[src/rtl/ctrl_multiciclo.sv]
// Multicycle control FSM for the MIPS-subset datapath: sequences fetch/decode/execute/memory/writeback.
// Optional macro CTRL_PERF_EN adds free-running cycle_cnt/instr_cnt performance counters.
module ctrl_multiciclo #(
    parameter int TIMEOUT = 16
) (
    input  logic       clk,
    input  logic       rst_n,
    input  logic [5:0] opcode,
    input  logic [5:0] funct,
    input  logic       zero,
    input  logic       mem_ready,
    output logic       pc_wr,
    output logic       ir_wr,
    output logic       im_rd,
    output logic       seu_en,
    output logic       alu_src_b,
    output logic       rf_wr,
    output logic       dm_wr,
    output logic       dm_rd,
    output logic [1:0] dw_sel,
    output logic [1:0] rw_sel,
    output logic [1:0] next_pc_sel,
    output logic [3:0] alu_op,
    output logic [3:0] state,
    output logic       trap
`ifdef CTRL_PERF_EN
    ,
    output logic [31:0] cycle_cnt,
    output logic [31:0] instr_cnt
`endif
);

    localparam int CW = (TIMEOUT > 0) ? $clog2(TIMEOUT + 1) : 1;

    localparam logic [5:0] OP_RTYPE = 6'b000000;
    localparam logic [5:0] OP_ADDI  = 6'b001000;
    localparam logic [5:0] OP_ANDI  = 6'b001100;
    localparam logic [5:0] OP_ORI   = 6'b001101;
    localparam logic [5:0] OP_SLTI  = 6'b001010;
    localparam logic [5:0] OP_LW    = 6'b100011;
    localparam logic [5:0] OP_SW    = 6'b101011;
    localparam logic [5:0] OP_BEQ   = 6'b000100;
    localparam logic [5:0] OP_BNE   = 6'b000101;
    localparam logic [5:0] OP_J     = 6'b000010;
    localparam logic [5:0] OP_JAL   = 6'b000011;

    localparam logic [5:0] FN_ADD = 6'b100000;
    localparam logic [5:0] FN_SUB = 6'b100010;
    localparam logic [5:0] FN_AND = 6'b100100;
    localparam logic [5:0] FN_OR  = 6'b100101;
    localparam logic [5:0] FN_SLT = 6'b101010;
    localparam logic [5:0] FN_JR  = 6'b001000;

    localparam logic [3:0] ALU_AND = 4'b0000;
    localparam logic [3:0] ALU_OR  = 4'b0001;
    localparam logic [3:0] ALU_ADD = 4'b0010;
    localparam logic [3:0] ALU_SUB = 4'b0110;
    localparam logic [3:0] ALU_SLT = 4'b0111;

    typedef enum logic [3:0] {
        S_IDLE     = 4'd0,
        S_FETCH    = 4'd1,
        S_DECODE   = 4'd2,
        S_EXEC_R   = 4'd3,
        S_EXEC_I   = 4'd4,
        S_MEM_ADDR = 4'd5,
        S_MEM_RD   = 4'd6,
        S_MEM_WR   = 4'd7,
        S_WB       = 4'd8,
        S_BRANCH   = 4'd9,
        S_JUMP     = 4'd10,
        S_TRAP     = 4'd15
    } state_t;

    state_t        state_q, state_d;
    logic [CW-1:0] wait_q, wait_d;
    logic          waiting;
    logic          is_r;
    logic [3:0]    alu_r;
    logic [3:0]    alu_i;
    logic          seu_i;

    assign is_r    = (opcode == OP_RTYPE);
    assign waiting = (state_q == S_FETCH) || (state_q == S_MEM_RD) || (state_q == S_MEM_WR);

    always_comb begin
        alu_r = ALU_AND;
        case (funct)
            FN_ADD:  alu_r = ALU_ADD;
            FN_SUB:  alu_r = ALU_SUB;
            FN_AND:  alu_r = ALU_AND;
            FN_OR:   alu_r = ALU_OR;
            FN_SLT:  alu_r = ALU_SLT;
            default: alu_r = ALU_AND;
        endcase
        alu_i = ALU_ADD;
        case (opcode)
            OP_ANDI: alu_i = ALU_AND;
            OP_ORI:  alu_i = ALU_OR;
            OP_SLTI: alu_i = ALU_SLT;
            default: alu_i = ALU_ADD;
        endcase
        seu_i = !((opcode == OP_ANDI) || (opcode == OP_ORI));
    end

    always_comb begin
        state_d = state_q;
        case (state_q)
            S_IDLE:   state_d = S_FETCH;
            S_FETCH:  if (mem_ready) state_d = S_DECODE;
            S_DECODE: begin
                case (opcode)
                    OP_RTYPE: begin
                        case (funct)
                            FN_ADD, FN_SUB, FN_AND, FN_OR, FN_SLT: state_d = S_EXEC_R;
                            FN_JR:   state_d = S_JUMP;
                            default: state_d = S_TRAP;
                        endcase
                    end
                    OP_ADDI, OP_ANDI, OP_ORI, OP_SLTI: state_d = S_EXEC_I;
                    OP_LW, OP_SW:   state_d = S_MEM_ADDR;
                    OP_BEQ, OP_BNE: state_d = S_BRANCH;
                    OP_J, OP_JAL:   state_d = S_JUMP;
                    default:        state_d = S_TRAP;
                endcase
            end
            S_EXEC_R, S_EXEC_I: state_d = S_WB;
            S_WB:               state_d = S_FETCH;
            S_MEM_ADDR:         state_d = (opcode == OP_LW) ? S_MEM_RD : S_MEM_WR;
            S_MEM_RD, S_MEM_WR: if (mem_ready) state_d = S_FETCH;
            S_BRANCH, S_JUMP:   state_d = S_FETCH;
            S_TRAP:             state_d = S_TRAP;
            default:            state_d = S_TRAP;
        endcase

        // The TIMEOUT-th consecutive unanswered wait cycle traps; a ready in that cycle completes instead.
        if ((TIMEOUT != 0) && waiting && !mem_ready && (wait_q == CW'(TIMEOUT - 1)))
            state_d = S_TRAP;

        wait_d = wait_q;
        if (state_d != state_q)
            wait_d = '0;
        else if (waiting && !mem_ready)
            wait_d = wait_q + 1'b1;
    end

    always_ff @(posedge clk or negedge rst_n) begin
        if (!rst_n) begin
            state_q <= S_IDLE;
            wait_q  <= '0;
        end else begin
            state_q <= state_d;
            wait_q  <= wait_d;
        end
    end

    always_comb begin
        pc_wr       = 1'b0;
        ir_wr       = 1'b0;
        im_rd       = 1'b0;
        seu_en      = 1'b0;
        alu_src_b   = 1'b0;
        rf_wr       = 1'b0;
        dm_wr       = 1'b0;
        dm_rd       = 1'b0;
        dw_sel      = 2'b00;
        rw_sel      = 2'b00;
        next_pc_sel = 2'b00;
        alu_op      = 4'b0000;
        trap        = 1'b0;
        case (state_q)
            S_FETCH: begin
                im_rd = 1'b1;
                ir_wr = mem_ready;
            end
            S_EXEC_R: alu_op = alu_r;
            S_EXEC_I: begin
                alu_src_b = 1'b1;
                alu_op    = alu_i;
                seu_en    = seu_i;
            end
            S_WB: begin
                alu_src_b = !is_r;
                alu_op    = is_r ? alu_r : alu_i;
                seu_en    = !is_r && seu_i;
                rf_wr     = 1'b1;
                rw_sel    = is_r ? 2'b01 : 2'b00;
                pc_wr     = 1'b1;
            end
            S_MEM_ADDR, S_MEM_RD, S_MEM_WR: begin
                alu_op    = ALU_ADD;
                alu_src_b = 1'b1;
                seu_en    = 1'b1;
                if (state_q == S_MEM_RD) begin
                    dm_rd  = 1'b1;
                    rf_wr  = mem_ready;
                    dw_sel = mem_ready ? 2'b01 : 2'b00;
                    pc_wr  = mem_ready;
                end
                if (state_q == S_MEM_WR) begin
                    dm_wr = 1'b1;
                    pc_wr = mem_ready;
                end
            end
            S_BRANCH: begin
                alu_op = ALU_SUB;
                pc_wr  = 1'b1;
                if (((opcode == OP_BEQ) && zero) || ((opcode == OP_BNE) && !zero))
                    next_pc_sel = 2'b01;
            end
            S_JUMP: begin
                pc_wr       = 1'b1;
                next_pc_sel = is_r ? 2'b11 : 2'b10;
                if (opcode == OP_JAL) begin
                    rf_wr  = 1'b1;
                    rw_sel = 2'b10;
                    dw_sel = 2'b10;
                end
            end
            S_TRAP:  trap = 1'b1;
            default: ;
        endcase
    end

    assign state = state_q;

`ifdef CTRL_PERF_EN
    logic [31:0] cycle_cnt_q;
    logic [31:0] instr_cnt_q;

    always_ff @(posedge clk or negedge rst_n) begin
        if (!rst_n) begin
            cycle_cnt_q <= '0;
            instr_cnt_q <= '0;
        end else begin
            if ((state_q != S_IDLE) && (state_q != S_TRAP))
                cycle_cnt_q <= cycle_cnt_q + 32'd1;
            if (pc_wr)
                instr_cnt_q <= instr_cnt_q + 32'd1;
        end
    end

    assign cycle_cnt = cycle_cnt_q;
    assign instr_cnt = instr_cnt_q;
`endif

endmodule

[config.mk]
export PLATFORM = ihp-sg13g2
export DESIGN_NAME = ctrl_multiciclo
export DESIGN_NICKNAME = d
export VERILOG_FILES = /design/src/rtl/ctrl_multiciclo.sv
export SDC_FILE = /design/constraint.sdc
export NUM_CORES = 1
export LEC_CHECK = 0
export BUFFER_PORTS_ARGS = -buffer_cell sg13g2_buf_1
export CORE_MARGIN = 20
export CORE_UTILIZATION = 55
export DETAILED_ROUTE_END_ITERATION = 10
export HOLD_SLACK_MARGIN = 0.08
export PLACE_DENSITY = 0.82
export SLEW_MARGIN = 20
export SYNTH_ARGS = -nofsm -noshare
export SYNTH_HDL_FRONTEND = slang
export SYNTH_SLANG_ARGS = --single-unit
[constraint.sdc]
create_clock -name clk -period 5.4 [get_ports clk]
set_input_delay 1.62 -clock clk [delete_from_list [all_inputs] [get_ports clk]]
set_output_delay 1.62 -clock clk [all_outputs]
set_load 0.005 [all_outputs]
[ihp-sg13g2_excerpts/config.mk]
# From ihp-sg13g2/config.mk (excerpt)
# The design's config.mk overrides what is set with ?=.
export DONT_USE_CELLS += \
sg13g2_lgcp_1 \
sg13g2_sighold \
sg13g2_slgcp_1 \
sg13g2_dfrbp_2
export IO_PLACER_V ?= Metal2
export IO_PLACER_H ?= Metal3
export CORE_MARGIN ?= 17.5
export PLACE_DENSITY ?= 0.65
export MIN_ROUTING_LAYER    ?= Metal2
export MAX_ROUTING_LAYER    ?= Metal5
[ihp-sg13g2_excerpts/tech.lef]
# From ihp-sg13g2/lef/sg13g2_tech.lef (excerpt)
LAYER Metal1
  TYPE ROUTING ;
  DIRECTION HORIZONTAL ;
  PITCH 0.42 ;
  WIDTH 0.16 ;
END Metal1
LAYER Metal2
  TYPE ROUTING ;
  DIRECTION VERTICAL ;
  PITCH 0.48 ;
  WIDTH 0.20 ;
END Metal2
LAYER Metal3
  TYPE ROUTING ;
  DIRECTION HORIZONTAL ;
  PITCH 0.42 ;
  WIDTH 0.20 ;
END Metal3
LAYER Metal4
  TYPE ROUTING ;
  DIRECTION VERTICAL ;
  PITCH 0.48 ;
  WIDTH 0.20 ;
END Metal4
LAYER Metal5
  TYPE ROUTING ;
  DIRECTION HORIZONTAL ;
  PITCH 0.42 ;
  WIDTH 0.20 ;
END Metal5
# From ihp-sg13g2/lef/sg13g2_stdcell.lef (excerpt)
SITE CoreSite
  CLASS CORE ;
  SIZE 0.48 BY 3.78 ;
END CoreSite
[ihp-sg13g2_excerpts/setRC.tcl]
# From ihp-sg13g2/setRC.tcl (excerpt)
# kohm/um and pF/um, for estimates until the routed wires are extracted.
set_layer_rc -layer Metal2 -resistance 2.53519E-03 -capacitance 1.69121E-04
set_layer_rc -layer Metal3 -resistance 1.54329E-03 -capacitance 1.82832E-04
set_layer_rc -layer Metal4 -resistance 6.31424E-04 -capacitance 1.66454E-04
set_layer_rc -layer Metal5 -resistance 6.84051E-04 -capacitance 8.57431E-05
set_wire_rc -signal -resistance 2.07259E-03 -capacitance 1.73072E-04
set_wire_rc -clock -resistance 2.48603E-03 -capacitance 1.44812E-04
[ihp-sg13g2_excerpts/cells.lib]
/* Parts of the Liberty data used for synthesis and timing (excerpt, values as in the source). It
   holds, for a selection of cell families, the type with the most instances after synthesis. It
   also covers part of the worst setup path after synthesis. Some of that path's arcs have their
   delay table, with only the index points near the path's slews and loads. Of an arc's conditions,
   only those that set its delay on the path are kept. Further tables are examples, with their first
   few index points only. Everything else is left out. */
/* ihp-sg13g2/lib/sg13g2_stdcell_typ_1p20V_25C.lib */
library (sg13g2_stdcell_typ_1p20V_25C) {
  delay_model : table_lookup;
  capacitive_load_unit (1,pf);
  leakage_power_unit : "1pW";
  time_unit : "1ns";
  voltage_unit : "1V";
  nom_temperature : 25;
  nom_voltage : 1.2;
  operating_conditions (sg13g2_stdcell_typ_1p20V_25C) {
    process : 1;
    temperature : 25;
    voltage : 1.2;
  }
  power_lut_template (POWER_7x7ds1) {
    variable_1 : input_transition_time;
    variable_2 : total_output_net_capacitance;
  }
  lu_table_template (TIMING_DELAY_7x7ds1) {
    variable_1 : input_net_transition;
    variable_2 : total_output_net_capacitance;
  }
  cell (sg13g2_a221oi_1) {
    area : 14.5152;
    pin (Y) {
      direction : "output";
      function : "!((A1*A2)+(B1*B2)+C1)";
      timing () {
        related_pin : "B1";
        timing_sense : negative_unate;
        timing_type : combinational;
        when : "(A1 * !A2 * B2 * !C1)";
        cell_rise (TIMING_DELAY_7x7ds1) {
          index_1 ("0.0186, 0.0966, 0.174");
          index_2 ("0.001, 0.0234");
          values ( \
            "0.0954356, 0.296232", \
            "0.122105, 0.32595", \
            "0.141586, 0.351917" \
          );
        }
      }
    }
    pin (A1) {
      direction : "input";
      capacitance : 0.00296655;
    }
    pin (A2) {
      direction : "input";
      capacitance : 0.00300247;
    }
    pin (B1) {
      direction : "input";
      capacitance : 0.00292453;
    }
    pin (B2) {
      direction : "input";
      capacitance : 0.00302059;
    }
    pin (C1) {
      direction : "input";
      capacitance : 0.0028559;
    }
  }
  cell (sg13g2_nand2_1) {
    area : 7.2576;
    cell_leakage_power : 81.2456;
    pin (Y) {
      direction : "output";
      function : "!(A*B)";
      internal_power () {
        related_pin : "B";
        rise_power (POWER_7x7ds1) {
          index_1 ("0.0186, 0.0966, 0.174");
          index_2 ("0.001, 0.0234, 0.039");
          values ( \
            "0.00191815, 0.00206323, 0.00203896", \
            "0.00176814, 0.00192937, 0.00193448", \
            "0.00188254, 0.00186873, 0.00190522" \
          );
        }
      }
    }
    pin (A) {
      direction : "input";
      capacitance : 0.00288593;
    }
    pin (B) {
      direction : "input";
      capacitance : 0.00297812;
    }
  }
  cell (sg13g2_nand4_1) {
    area : 10.8864;
    pin (Y) {
      direction : "output";
      function : "!(A*B*C*D)";
      timing () {
        related_pin : "C";
        timing_sense : negative_unate;
        timing_type : combinational;
        cell_fall (TIMING_DELAY_7x7ds1) {
          index_1 ("0.0966, 0.174, 0.3294");
          index_2 ("0.001, 0.0234");
          values ( \
            "0.10484, 0.287102", \
            "0.122763, 0.31317", \
            "0.149237, 0.359991" \
          );
        }
      }
    }
    pin (A) {
      direction : "input";
      capacitance : 0.00287103;
    }
    pin (B) {
      direction : "input";
      capacitance : 0.00301034;
    }
    pin (C) {
      direction : "input";
      capacitance : 0.00302907;
    }
    pin (D) {
      direction : "input";
      capacitance : 0.00299934;
    }
  }
  cell (sg13g2_nor2_1) {
    area : 7.2576;
    cell_leakage_power : 82.9235;
    pin (Y) {
      direction : "output";
      function : "!(A+B)";
    }
    pin (A) {
      direction : "input";
      capacitance : 0.00304068;
    }
    pin (B) {
      direction : "input";
      capacitance : 0.00291906;
    }
  }
  cell (sg13g2_nor3_1) {
    area : 9.072;
    pin (Y) {
      direction : "output";
      function : "!(A+B+C)";
      timing () {
        related_pin : "B";
        timing_sense : negative_unate;
        timing_type : combinational;
        cell_rise (TIMING_DELAY_7x7ds1) {
          index_1 ("0.174, 0.3294, 0.6408");
          index_2 ("0.001, 0.0234");
          values ( \
            "0.112423, 0.325133", \
            "0.133441, 0.375226", \
            "0.161297, 0.45986" \
          );
        }
      }
    }
    pin (A) {
      direction : "input";
      capacitance : 0.00301098;
    }
    pin (B) {
      direction : "input";
      capacitance : 0.00302226;
    }
    pin (C) {
      direction : "input";
      capacitance : 0.00289876;
    }
  }
  cell (sg13g2_o21ai_1) {
    area : 9.072;
    cell_leakage_power : 126.64;
    pin (Y) {
      direction : "output";
      function : "!((A1+A2)*B1)";
      timing () {
        related_pin : "A2";
        timing_sense : negative_unate;
        timing_type : combinational;
        cell_rise (TIMING_DELAY_7x7ds1) {
          index_1 ("0.0186, 0.0966");
          index_2 ("0.001, 0.0234");
          values ( \
            "0.0584838, 0.216364", \
            "0.0878974, 0.251992" \
          );
        }
        cell_fall (TIMING_DELAY_7x7ds1) {
          index_1 ("0.0966, 0.174");
          index_2 ("0.001, 0.0234, 0.039");
          values ( \
            "0.0625656, 0.168741, 0.233757", \
            "0.0752713, 0.197652, 0.26575" \
          );
        }
      }
      internal_power () {
        related_pin : "B1";
        rise_power (POWER_7x7ds1) {
          index_1 ("0.0186, 0.0966");
          index_2 ("0.001, 0.0234");
          values ( \
            "0.00172614, 0.00224959", \
            "0.00156982, 0.00200902" \
          );
        }
      }
    }
    pin (A1) {
      direction : "input";
      capacitance : 0.00337155;
    }
    pin (A2) {
      direction : "input";
      capacitance : 0.0033406;
    }
    pin (B1) {
      direction : "input";
      capacitance : 0.00320963;
    }
  }
  cell (sg13g2_or2_1) {
    area : 9.072;
    pin (X) {
      direction : "output";
      function : "(A+B)";
      timing () {
        related_pin : "A";
        timing_sense : positive_unate;
        timing_type : combinational;
        cell_fall (TIMING_DELAY_7x7ds1) {
          index_1 ("0.0186, 0.0966");
          index_2 ("0.001, 0.0234, 0.039");
          values ( \
            "0.0927283, 0.157376, 0.193404", \
            "0.122088, 0.187558, 0.223618" \
          );
        }
      }
    }
    pin (A) {
      direction : "input";
      capacitance : 0.00246875;
    }
    pin (B) {
      direction : "input";
      capacitance : 0.00229712;
    }
  }
}
==> After elaboration in Yosys (flattened, before gate mapping) <==
Index checks and enable logic that the tools add are counted.
{ "op_classes": {"n_reduce_logical": 27, "mux": 36, "add_sub_neg": 1, "eq_ne": 29} }
{ "ops": {"columns": ["op", "n"], "rows": [
  ["6-bit == test, second input constant", 7],
  ["4-bit case mux with 5 select lines", 2],
  ["6-bit by 4-bit == test with 1-bit output, second input constant", 5],
  ["4-bit case mux with 6 select lines", 1],
  ["4-bit by 3-bit == test with 1-bit output, second input constant", 4],
  ["4-bit == test, second input constant", 4],
  ["1-bit two-way mux", 16],
  ["4-bit two-way mux", 4],
  ["6-bit by 2-bit == test with 1-bit output, second input constant", 2],
  ["6-bit by 3-bit == test with 1-bit output, second input constant", 2],
  ["2-bit case mux with 2 select lines", 3],
  ["3-bit case mux with 4 select lines", 1],
  ["4-bit OR reduction", 3],
  ["5-bit two-way mux", 2],
  ["2-bit OR reduction", 5],
  ["3-bit case mux with 3 select lines", 1],
  ["4-bit by 2-bit == test with 1-bit output, second input constant", 2],
  ["4-bit case mux with 2 select lines", 1],
  ["6-bit zero test", 1],
  ["1-bit case mux with 3 select lines", 2],
  ["3-bit OR reduction", 2],
  ["5-bit by 1-bit adder with 5-bit output, second input constant", 1],
  ["5-bit by 4-bit == test with 1-bit output, second input constant", 1],
  ["1-bit logical AND", 5],
  ["other kinds (9)", 16]
]} }
{ "word_totals": {"output_inout_bits": 23, "input_bits": 16, "wordCells": 95, "ff_bits": 9} }

==> Logic depth before layout (Yosys ltp) <==
{ "depth": {"depth_word": 8, "depth_mapped": 7, "ltp_nobuf": 6} }

==> Worst setup path after synthesis <==
Ideal clock, no wire load.
{ "synth_timing": {"path_kind": "input to output", "from": "in funct[2]", "to": "out trap", "required_ns": 3.780, "path_slack_ns": 1.315, "stages": 6, "path_buffers": 0, "arrival_time_ns": 2.465, "path_cell_list": "or2_1 -> a221oi_1 -> o21ai_1 -> o21ai_1 -> nand4_1 -> nor3_1"} }
{ "synth_rtl": {"columns": ["element", "line", "source"], "rows": [
  ["from (decl)", "9", "input logic [5:0] funct,"],
  ["to (decl)", "25", "output logic trap"]
]} }

==> Use of the excerpt's cells after synthesis <==
{ "synth_cells_by_type": {"columns": ["cell", "n", "total_area_um2"], "rows": [
  ["o21ai_1", 26, 235.9],
  ["nand2_1", 26, 188.7],
  ["nor2_1", 21, 152.4],
  ["nor3_1", 10, 90.7],
  ["nand4_1", 8, 87.1],
  ["a221oi_1", 5, 72.6],
  ["or2_1", 4, 36.3],
  ["types not in the excerpt (25)", 96, 1309.9],
  ["total", 196, 2173.6]
]} }

==> Worst setup path after synthesis, arc by arc <==
Ideal clock, no wire load.
{ "synth_launch": {"path_kind": "input to output", "port_arrival_ns": 1.6200} }
{ "synth_path_arcs": {"columns": ["cell", "arc", "edges", "in_slew_ns", "fanout", "output_load_pF", "cell_delay_ns"], "rows": [
  ["or2_1", "A -> X", "fall -> fall", 0.0000, 2, 0.0059, 0.0998],
  ["a221oi_1", "B1 -> Y", "fall -> rise", 0.0360, 2, 0.0064, 0.1504],
  ["o21ai_1", "A2 -> Y", "rise -> fall", 0.1504, 1, 0.0032, 0.0827],
  ["o21ai_1", "A2 -> Y", "fall -> rise", 0.0459, 2, 0.0062, 0.1063],
  ["nand4_1", "C -> Y", "rise -> fall", 0.1009, 6, 0.0182, 0.2461],
  ["nor3_1", "B -> Y", "fall -> rise", 0.2316, 1, 0.0050, 0.1601]
]} }
{ "synth_path_end": {"arrival_time_ns": 2.4654, "required_ns": 3.7800, "path_slack_ns": 1.3146} }

==> metrics <==
critical setup path kind=in2out; Commonest cells post-synth=26 x nand2_1, 26 x o21ai_1, 21 x nor2_1; Hold WS=0.3884 ns; initial antenna violation count=0; Crit path largest cell delay=0.35 ns; min cycle time layout=4.545 ns; worst r2r src=state[1]$_DFF_PN0_; first-pass GRT wire length=8733 microns; core area=0.003538 sq mm; ys flop type=dfrbpq_1; CTS resizes=0; CTS tree=done; worst skew pair latency=0.16 ns; total congestion overflow=0; Max Freq=220.0 MHz; Data arrival, critical path=2.93 ns; syn avg cell area=11.09 sq um; # DRC=0; Antenna Cells=0; H-Tree Depth=1; starting density of the core=61.44%; crit-path max FO=6; fillcell total=226; Detailed Place HPWL=4499 microns; post-layout net count=255; Sink Count=9; #FFs+latches synth=9; leading area contributor after synthesis=dfrbpq_1; Fin Setup TNS=0 ns; CP max stage cell=nand4_1; max-fanout violation count=0; all-layer global routing usage=7.144%; number of global-route vias before repair=1460; CTS Hold Bufs=0; Power Dens Cells=52.18 mW/mm^2; FP Rows=15; # setup viols final=0; tap cells=0; Post-Synthesis Cells=196; Post-DRT Antenna Nets=0; CP Cell Sequence=buf_1 > buf_1 > nand2_1 > a22oi_1 > a21oi_2 > o21ai_1 > nand4_1 > nor3_1 > buf_1; Final period util=84.17%; clock root cell=buf_2; clock skew=0.0002198 ns; Hold Path Class=reg2reg; First-pass DRT Iterations=4; final hold vios=0; CTS buffer count=3; maximum vdd drop=0.0003333 V; PortBufs=37; Die Y=102.9 microns; relative slew slack=84.46%; type of origin of the critical path=input port; via count=1540; register area share after synthesis=20.28%; drt via density=6.471; CTS clk-pin slew, worst paths=0.05 ns; warnings from Yosys=1; Critical Path End Type=output pin; CP Launch Point=opcode[1]; syn_nets=212; status=finished clean; share of cells above drive strength 1=3.782%; gpl congestion=0.5303; die footprint=0.01058 sq mm; CP required=3.78 ns; area growth from synthesis to layout=12.44%; Detailed Route WL=5394 microns; post-synth top area share=20.28%; Initial DRC Count=104; DR WL/cell=22.66 microns; synth unique cells=32; P_leak=72.41 nW; max-cap viol count=0; Syn Std Cell Area=0.002174 sq mm; crit-path most repeated cell=buf_1; largest net degree at the start of global routing=9; top post-synthesis cells by area=dfrbpq_1 20%, o21ai_1 11%, nand2_1 8.7%; Post-CTS Setup Bufs=0; RSZ-0062 raised after global routing=false; Worst Tran Pin Value=0.3895 ns; I/O pin count=39; Die X=102.9 microns; maximum clock path buffer count=2; Final Max Tran Viols=0; worst hold start=wait_q[2]$_DFFE_PN0P_
[sequential cells by signal, indices dropped and copies added, names as in the netlist]
name and flops:
state 4, wait_q 5
[metal layers]
layer | vias to the layer above | wire length [microns] | GRT usage (%)
Metal5 | - | 0 | 0
Metal4 | 0 | 269 | 0
Metal2 | 702 | 2684 | 18.32
Metal1 | 771 | - | -
Metal3 | 67 | 2440 | 11.17
[final timing paths]
check / endpoint / cells past startpoint / slack [ns]
hold / removal: wait_q[2]$_DFFE_PN0P_ / 3 / 0.39
setup / recovery: trap / 9 / 0.85
hold reg to reg: wait_q[2]$_DFFE_PN0P_ / 3 / 0.39
max in group asynchronous: state[1]$_DFF_PN0_ / 2 / 3.47
setup reg to reg: wait_q[3]$_DFFE_PN0P_ / 8 / 3.82
min in group asynchronous: state[2]$_DFF_PN0_ / 1 / 1.66
[cells in the final DEF (no fill, tap or decap)]
master,instances
a22oi_1,2
nor2b_1,3
tielo,1
buf_1,48
nand2b_2,2
nand4_1,8
nand3b_1,2
and2_1,2
buf_2,3
nand3_1,9
nor3_2,1
o21ai_1,26
xor2_1,1
a21oi_1,13
nand2b_1,12
and4_1,1
or2_1,4
nor4_1,3
a221oi_1,5
nand2_1,26
and3_2,1
xnor2_1,5
or3_1,2
inv_1,13
nor2_1,21
dfrbpq_1,9
a21oi_2,1
or4_1,1
nor3_1,10
a21o_1,2
nor2b_2,1
[cell type report]
type | instances | area, sq um | share of cell area [%]
multi-input cells | 164 | 1550 | 63.40
flip-flops and latches | 9 | 440.9 | 18.04
repair buffers | 48 | 348.4 | 14.25
inverters | 12 | 65.32 | 2.673
clock buffers | 3 | 27.22 | 1.114
tie cells | 1 | 7.258 | 0.2970
clock inverters | 1 | 5.443 | 0.2227
[metrics by stage]
stage | worst slack, ns | util, % | instance area [sq um] | cells | power [W]
floorplan | 1.315 | - | 2174 | 196 | 0.00009550
global placement | 0.9169 | 68.15 | 2411 | 234 | 0.0001014
detailed placement | 0.8706 | 68.15 | 2411 | 234 | 0.0001023
CTS | 0.8587 | 69.08 | 2444 | 238 | 0.0001280
global route | 0.6813 | 69.08 | 2444 | 238 | 0.0001323
finish | 0.8546 | 69.08 | 2444 | 238 | 0.0001275
[where the power goes]
part | internal, W | total (W) | switching, W
Combinational | 0.00000591 | 0.0000160 | 0.0000101
Sequential | 0.0000852 | 0.0000852 | 0
Clock | 0.0000116 | 0.0000262 | 0.0000146
[critical path: cells and delay by family]
kind,cells,cell delay [ns]
buf+inv,3,0.35
compound gates,3,0.36
simple gates,3,0.61
[kinds of logic after synthesis]
family          Yosys count  synth area share (%)
other cells               1                0.3339
compound gates           49                 22.45
simple gates            109                 44.83
flops                     9                 20.28
xor+xnor                  6                 4.007
buf+inv                  22                 8.097
(Power assumes the default switching activity.)
